File: config.mk
export PLATFORM = asap7
export DESIGN_NAME = debounce_multi
export DESIGN_NICKNAME = d
export VERILOG_FILES = /design/src/rtl/debounce_pkg.sv /design/src/rtl/debounce_chan.sv /design/src/rtl/debounce_multi.sv
export SDC_FILE = /design/constraint.sdc
export NUM_CORES = 1
export LEC_CHECK = 0
export BUFFER_PORTS_ARGS = -buffer_cell BUFx2_ASAP7_75t_R
export CAP_MARGIN = 20
export CELL_PAD_IN_SITES_DETAIL_PLACEMENT = 1
export CELL_PAD_IN_SITES_GLOBAL_PLACEMENT = 1
export CORE_ASPECT_RATIO = 1.2
export CORE_MARGIN = 2.5
export CORE_UTILIZATION = 45
export CORNER = TC
export CTS_CLUSTER_DIAMETER = 20
export DETAILED_ROUTE_END_ITERATION = 8
export PLACE_DENSITY_LB_ADDON = 0.1
export SLEW_MARGIN = 20
export SYNTH_ARGS = -nofsm -noshare
export SYNTH_HDL_FRONTEND = slang
export SYNTH_SLANG_ARGS = --single-unit
export TNS_END_PERCENT = 5
File: constraint.sdc
# times in ps, capacitances in fF
create_clock -name clk -period 490 [get_ports clk]
set_clock_uncertainty 10 [all_clocks]
set_input_delay 0 -clock clk [delete_from_list [all_inputs] [get_ports clk]]
set_output_delay 0 -clock clk [all_outputs]
set_load 3 [all_outputs]
File: src/rtl/debounce_pkg.sv
// Shared definitions for the multi-channel switch debouncer: default
// parameter values and the per-channel filter state used for debug visibility.
package debounce_pkg;

  localparam int DEB_CH_DEF     = 4;
  localparam int DEB_CNT_W_DEF  = 7;
  localparam int DEB_STABLE_DEF = 10;

  typedef enum logic {
    DEB_IDLE    = 1'b0,
    DEB_PENDING = 1'b1
  } deb_state_e;

endpackage

File: src/rtl/debounce_chan.sv
// One debounce channel: optional two-flop synchroniser, stability counter,
// registered level, edge pulses and sticky event flag (DEBOUNCE_SYNC_EN).
module debounce_chan
  import debounce_pkg::*;
#(
  parameter int CNT_W  = DEB_CNT_W_DEF,
  parameter int STABLE = DEB_STABLE_DEF
) (
  input  logic clk,
  input  logic rstn,
  input  logic i_in,
  input  logic i_evt_clr,
  output logic o_out,
  output logic o_rise,
  output logic o_fall,
  output logic o_evt
);

  localparam logic [CNT_W-1:0] LP_LAST = CNT_W'(STABLE - 1);

  logic             w_s;
  logic             w_mismatch;
  logic             w_accept;
  deb_state_e       w_state;
  logic [CNT_W-1:0] r_cnt;
  logic             r_out;
  logic             r_rise;
  logic             r_fall;
  logic             r_evt;

`ifdef DEBOUNCE_SYNC_EN
  logic [1:0] r_sync;

  always_ff @(posedge clk or negedge rstn) begin
    if (!rstn) begin
      r_sync <= '0;
    end else begin
      r_sync <= {r_sync[0], i_in};
    end
  end

  assign w_s = r_sync[1];
`else
  assign w_s = i_in;
`endif

  // A new level is accepted on the STABLE-th consecutive mismatching sample.
  assign w_mismatch = (w_s != r_out);
  assign w_accept   = w_mismatch && (r_cnt == LP_LAST);
  assign w_state    = (r_cnt == '0) ? DEB_IDLE : DEB_PENDING;

  always_ff @(posedge clk or negedge rstn) begin
    if (!rstn) begin
      r_cnt <= '0;
    end else begin
      unique case (w_state)
        DEB_IDLE: begin
          if (w_mismatch && !w_accept) begin
            r_cnt <= CNT_W'(1);
          end
        end
        DEB_PENDING: begin
          if (w_mismatch && !w_accept) begin
            r_cnt <= r_cnt + CNT_W'(1);
          end else begin
            r_cnt <= '0;
          end
        end
      endcase
    end
  end

  always_ff @(posedge clk or negedge rstn) begin
    if (!rstn) begin
      r_out  <= 1'b0;
      r_rise <= 1'b0;
      r_fall <= 1'b0;
    end else begin
      r_rise <= w_accept && w_s;
      r_fall <= w_accept && !w_s;
      if (w_accept) begin
        r_out <= w_s;
      end
    end
  end

  // A coinciding clear loses against a new event so no transition is missed.
  always_ff @(posedge clk or negedge rstn) begin
    if (!rstn) begin
      r_evt <= 1'b0;
    end else begin
      r_evt <= w_accept | (r_evt & ~i_evt_clr);
    end
  end

  assign o_out  = r_out;
  assign o_rise = r_rise;
  assign o_fall = r_fall;
  assign o_evt  = r_evt;

endmodule

File: src/rtl/debounce_multi.sv
// CH independent switch debouncers with rise/fall pulses and clearable event
// flags; DEBOUNCE_SYNC_EN adds a two-flop input synchroniser per channel.
module debounce_multi
  import debounce_pkg::*;
#(
  parameter int CH     = DEB_CH_DEF,
  parameter int CNT_W  = DEB_CNT_W_DEF,
  parameter int STABLE = DEB_STABLE_DEF
) (
  input  logic          clk,
  input  logic          rstn,
  input  logic [CH-1:0] in,
  output logic [CH-1:0] out,
  output logic [CH-1:0] rise,
  output logic [CH-1:0] fall,
  output logic [CH-1:0] evt,
  input  logic [CH-1:0] evt_clr
);

  if (CH < 1) begin : g_bad_ch
    $error("debounce_multi: CH must be at least 1");
  end

  if ((STABLE < 1) || (STABLE > (2 ** CNT_W) - 1)) begin : g_bad_stable
    $error("debounce_multi: STABLE must lie in 1 .. 2**CNT_W-1");
  end

  for (genvar gi = 0; gi < CH; gi++) begin : g_chan
    debounce_chan #(
      .CNT_W  (CNT_W),
      .STABLE (STABLE)
    ) u_chan (
      .clk       (clk),
      .rstn      (rstn),
      .i_in      (in[gi]),
      .i_evt_clr (evt_clr[gi]),
      .o_out     (out[gi]),
      .o_rise    (rise[gi]),
      .o_fall    (fall[gi]),
      .o_evt     (evt[gi])
    );
  end

endmodule

Yosys cells after proc, flatten, opt, wreduce, memory -nomap -nowiden
Index checks and enable logic that the tools add are counted.
{ "word_totals": {"wordCells": 92, "register_bits": 44, "mem_bits_rw": 0, "latchBits": 0, "memories": 0, "mem_bits_ro": 0} }
{ "classes": {"order_cmp": 0, "bitwise_logic": 12, "mux": 16, "shift": 0, "reduce_logical": 28, "div": 0, "mul": 0, "eq_ne": 12, "add_sub_neg": 4} }
{ "op_table": {"columns": ["op", "count"], "rows": [
  ["7-bit 2-to-1 mux", 8],
  ["7-bit one-hot mux with 2 select lines", 4],
  ["7-bit by 1-bit adder with 7-bit output, second input constant", 4],
  ["7-bit by 4-bit equality test with 1-bit output, second input constant", 4],
  ["7-bit zero test", 4],
  ["1-bit logical AND", 16],
  ["1-bit zero test", 8],
  ["2-bit inequality test, second input constant", 4],
  ["1-bit bitwise AND", 4],
  ["1-bit 2-to-1 mux", 4],
  ["1-bit inequality test", 4],
  ["1-bit NOT", 4],
  ["1-bit bitwise OR", 4]
]} }

Longest topological paths before layout
{ "depth": {"ltp_word": 6, "ltp_mapped": 4} }

Cells and area by module
Synthesis repeated with hierarchy kept, for this count alone.
{ "unflattened": {"cells_unflattened": 200, "area_unflattened_um2": 30.910} }
{ "by_module_without_submodules": {"columns": ["mod", "seq_area_each_um2", "n_inst", "cells_each", "area_each_um2"], "rows": [
  ["debounce_chan", 4.170, 4, 50, 7.727]
]} }

Worst setup path after synthesis
Ideal clock, no wire load.
{ "synth_path": {"kind": "reg2reg", "startpoint": "reg g_chan[1].u_chan.r_cnt[0]", "endpoint": "reg g_chan[1].u_chan.r_cnt[6]", "required_ps": 460.0, "t_arrival_ps": 224.8, "setup_ps": 20.0, "setup_slack_ps": 235.1, "n_path_buf": 0, "synth_period_minus_slack_ps": 254.9, "stages_incl_launch_ff": 5, "path_cell_list": "DFFASRHQNx1 > OR4x1 > OR3x1 > XOR2x2 > AND3x2"} }
{ "synth_via": {"elab_chain_len": 6, "elab_cells_between_ends": 10, "cone_classes": "add/sub (1); eq/ne (2); mux (3); reduce/logical (4)"} }
{ "synth_rtl": {"columns": ["element", "line", "text"], "rows": [
  ["start: declaration", "debounce_chan.sv:25", "logic [CNT_W-1:0] r_cnt;"],
  ["start signal: assignment", "debounce_chan.sv:64", "r_cnt <= r_cnt + CNT_W'(1);"],
  ["branches (longest 6 deep; another with 7-bit by 1-bit adder with 7-bit output)", null, null]
]} }
Parallel ways; which one is timed is not known.
A chain may end at the register's enable or synchronous reset.

Worst setup path after layout
Same ends and word-level chain as after synthesis.

==> impl_metrics.ini <==
[clocking]
cts_setup_buffers = 0
cts.path.max_buffers = 2
root_buffer = BUFx2
cts_tree = built
clock_sinks = 44
holdBufCountCts = 41
clk_latency_ps = 56
htreeDepth = 2
clk_pin_slew_worst_paths_ps = 43
numCtsBuffers = 5
post_cts_resize_count = 0

[placed_design]
port-buffer-count = 25
gp_congestion = 0.5382
dp_cells = 315
dpl-instance-area_um2 = 34.73
hpwl_um = 390.5

[yosys]
yosys.area.top_type = DFFASRHQNx1
synth-seq-area-share_pct = 55.00
ys_warn_count = 1
syn_area_per_cell_um2 = 0.1524
ys_top_cells_by_area = DFFASRHQNx1 (55%), AND3x1 (5.8%), INVx1 (4.8%)
ys_types = 24
ys_ff_latch = 44
synth.cell_area_um2 = 30.33
synth_top_area_share_pct = 55.00
syn_inst = 199

[worst_setup_path]
cp_num_buf_inv = 0
start_kind = register
critPathSlowestCell = DFFASRHQNx1
slowest_delay_ps = 87
worstPathCellList = OR4x1, OR3x1, XOR2x2, AND3x2
worstSetupEndpointType = register
critPathKind = register to register
cp.required_ps = 525
cp_max_fo = 6
critPathArrivalTime_ps = 300
path_delay_family = simple AND/OR/NAND/NOR gates

[min_path]
min_path_type = input pin to async pin

[timing]
relSlewSlack_pct = 38.77
hold_viol_final = 0
worst_pin_slew_ps = 195.9
setup_tns_ps = 0
layout_min_cycle_time_ps = 264.9
fmax_mhz = 3774
setup_viol = 0
timing.final.crit_share_pct = 54.07
slew_violations = 0
rsz0062_at_grt = false

[global_routing]
grt_pass1_wl_um = 949
grt_overflow_total = 0
grt_pass1_vias = 2015
grt_max_degree = 45
grtUsageTotal_pct = 4.171

[cells_and_area]
final_cell_mix = BUFx2 (71), DFFASRHQNx1 (44), TIEHIx1 (44)
finish.instance_area_um2 = 38.43
final_nets = 309
final_common_cell = BUFx2
syn2layout_area_growth_pct = 26.73
fin_util_pct = 59.69
final_cells = 364
drive_above_1_share_pct = 35.33
antenna_cells = 0

[detailed_routing]
wl_per_cell_um = 1.558
drt_wl_total_um = 567
via_per_inst = 5.503
drtIter0Drc = 86
drc = 0
detail-route-antenna-nets = 0
first_pass_iters = 4
vias = 2003

[pwr]
peakVddDrop_mv = 1.724
total_power_mw = 0.2005
p_leak_nw = 25.43
power.density_nw_per_um2 = 5216

[die]
die_h_um = 13.99
die_x_um = 12.49
rows = 32
die_area_um2 = 174.8
ios = 26
core_um2 = 64.39
initial_utilization_pct = 47.10

[run_status]
status = finished, final reports clean

[job]
max_cap_violations = 0
-- cells by family after synthesis --
family | after synthesis | share of synthesized area, %
xor+xnor | 13 | 6.875
other cells | 1 | 0.1442
buf+inv | 49 | 8.606
flops | 44 | 55.00
compound gates | 18 | 6.779
simple gates | 74 | 22.60
-- worst register-to-register path, stage by stage, from the launching register on --
cell and delay [ps]:
DFFASRHQNx1 87, OR4x1 57, OR3x1 38, XOR2x2 35, AND3x2 27
-- cell usage after synthesis --
cell type / n
XOR2x2: 9
AND2x2: 12
DFFASRHQNx1: 44
BUFx2: 16
AO32x1: 1
OAI21x1: 7
AND3x1: 20
NAND3x1: 1
XNOR2x2: 4
OR2x2: 4
AND5x1: 1
NAND2x1: 11
TIEHIx1: 1
OR5x1: 2
INVx1: 33
AND3x2: 1
OR4x1: 4
AOI21x1: 2
AO22x1: 1
OAI22x1: 2
AND4x1: 10
AO21x1: 3
OA21x2: 2
OR3x1: 8
-- power by group --
group	switching [mW]	leakage, nW	total [mW]	internal, mW
clock	0.0362	0.784	0.0557	0.0195
combinational	0.0246	18.3	0.0519	0.0273
sequential	0.0151	6.37	0.0928	0.0777
total	0.0759	25.4	0.200	0.125
-- per-stage QoR --
step / setup WS [ps] / hold slack (ps)
floorplan: 235.1 / -31.16
global placement: 230.6 / 2.284
detailed placement: 227.6 / 2.302
CTS: 224.3 / 10.89
global route: 219.4 / 11.41
finish: 225.1 / 7.138
-- layer usage --
metal | routed length, um | vias to the layer above | GRT usage, %
M1 | - | 792 | -
M2 | 221 | 1118 | 8.537
M3 | 290 | 80 | 8.666
M4 | 46 | 13 | 1.926
M5 | 10 | 0 | 1.111
M6 | 0 | 0 | 0
M7 | 0 | - | 0
-- registers in the layout, summed over array words and instances, names as in the netlist --
name and count:
g_chan.u_chan.r_cnt 28, g_chan.u_chan.o_evt 4, g_chan.u_chan.o_rise 4, g_chan.u_chan.o_fall 4, g_chan.u_chan.o_out 4
-- layout make-up --
class	count	area (um2)
fill	482	25.95
sequential	44	16.68
multi-input combinational	105	10.99
timing repair buffer	66	4.811
tie	44	1.925
tap	64	1.866
inverter	33	1.443
clock buffer	6	0.5395
clock inverter	2	0.1750
-- path summary, 6_finish.rpt --
path | from | to | slack, ps | depth (start not counted)
hold reg to reg | g_chan[3].u_chan.o_evt | g_chan[3].u_chan.o_evt | 60 | 2
setup / recovery | g_chan[1].u_chan.r_cnt[0] | g_chan[1].u_chan.r_cnt[6] | 225 | 4
hold / removal | rstn | g_chan[1].u_chan.o_evt | 7 | 4
min in group clk | in[0] | g_chan[0].u_chan.o_fall | 14 | 7
setup reg to reg | g_chan[1].u_chan.r_cnt[0] | g_chan[1].u_chan.r_cnt[6] | 225 | 4
max in group asynchronous | rstn | g_chan[3].u_chan.r_cnt[3] | 416 | 4
(Power assumes the default switching activity.)
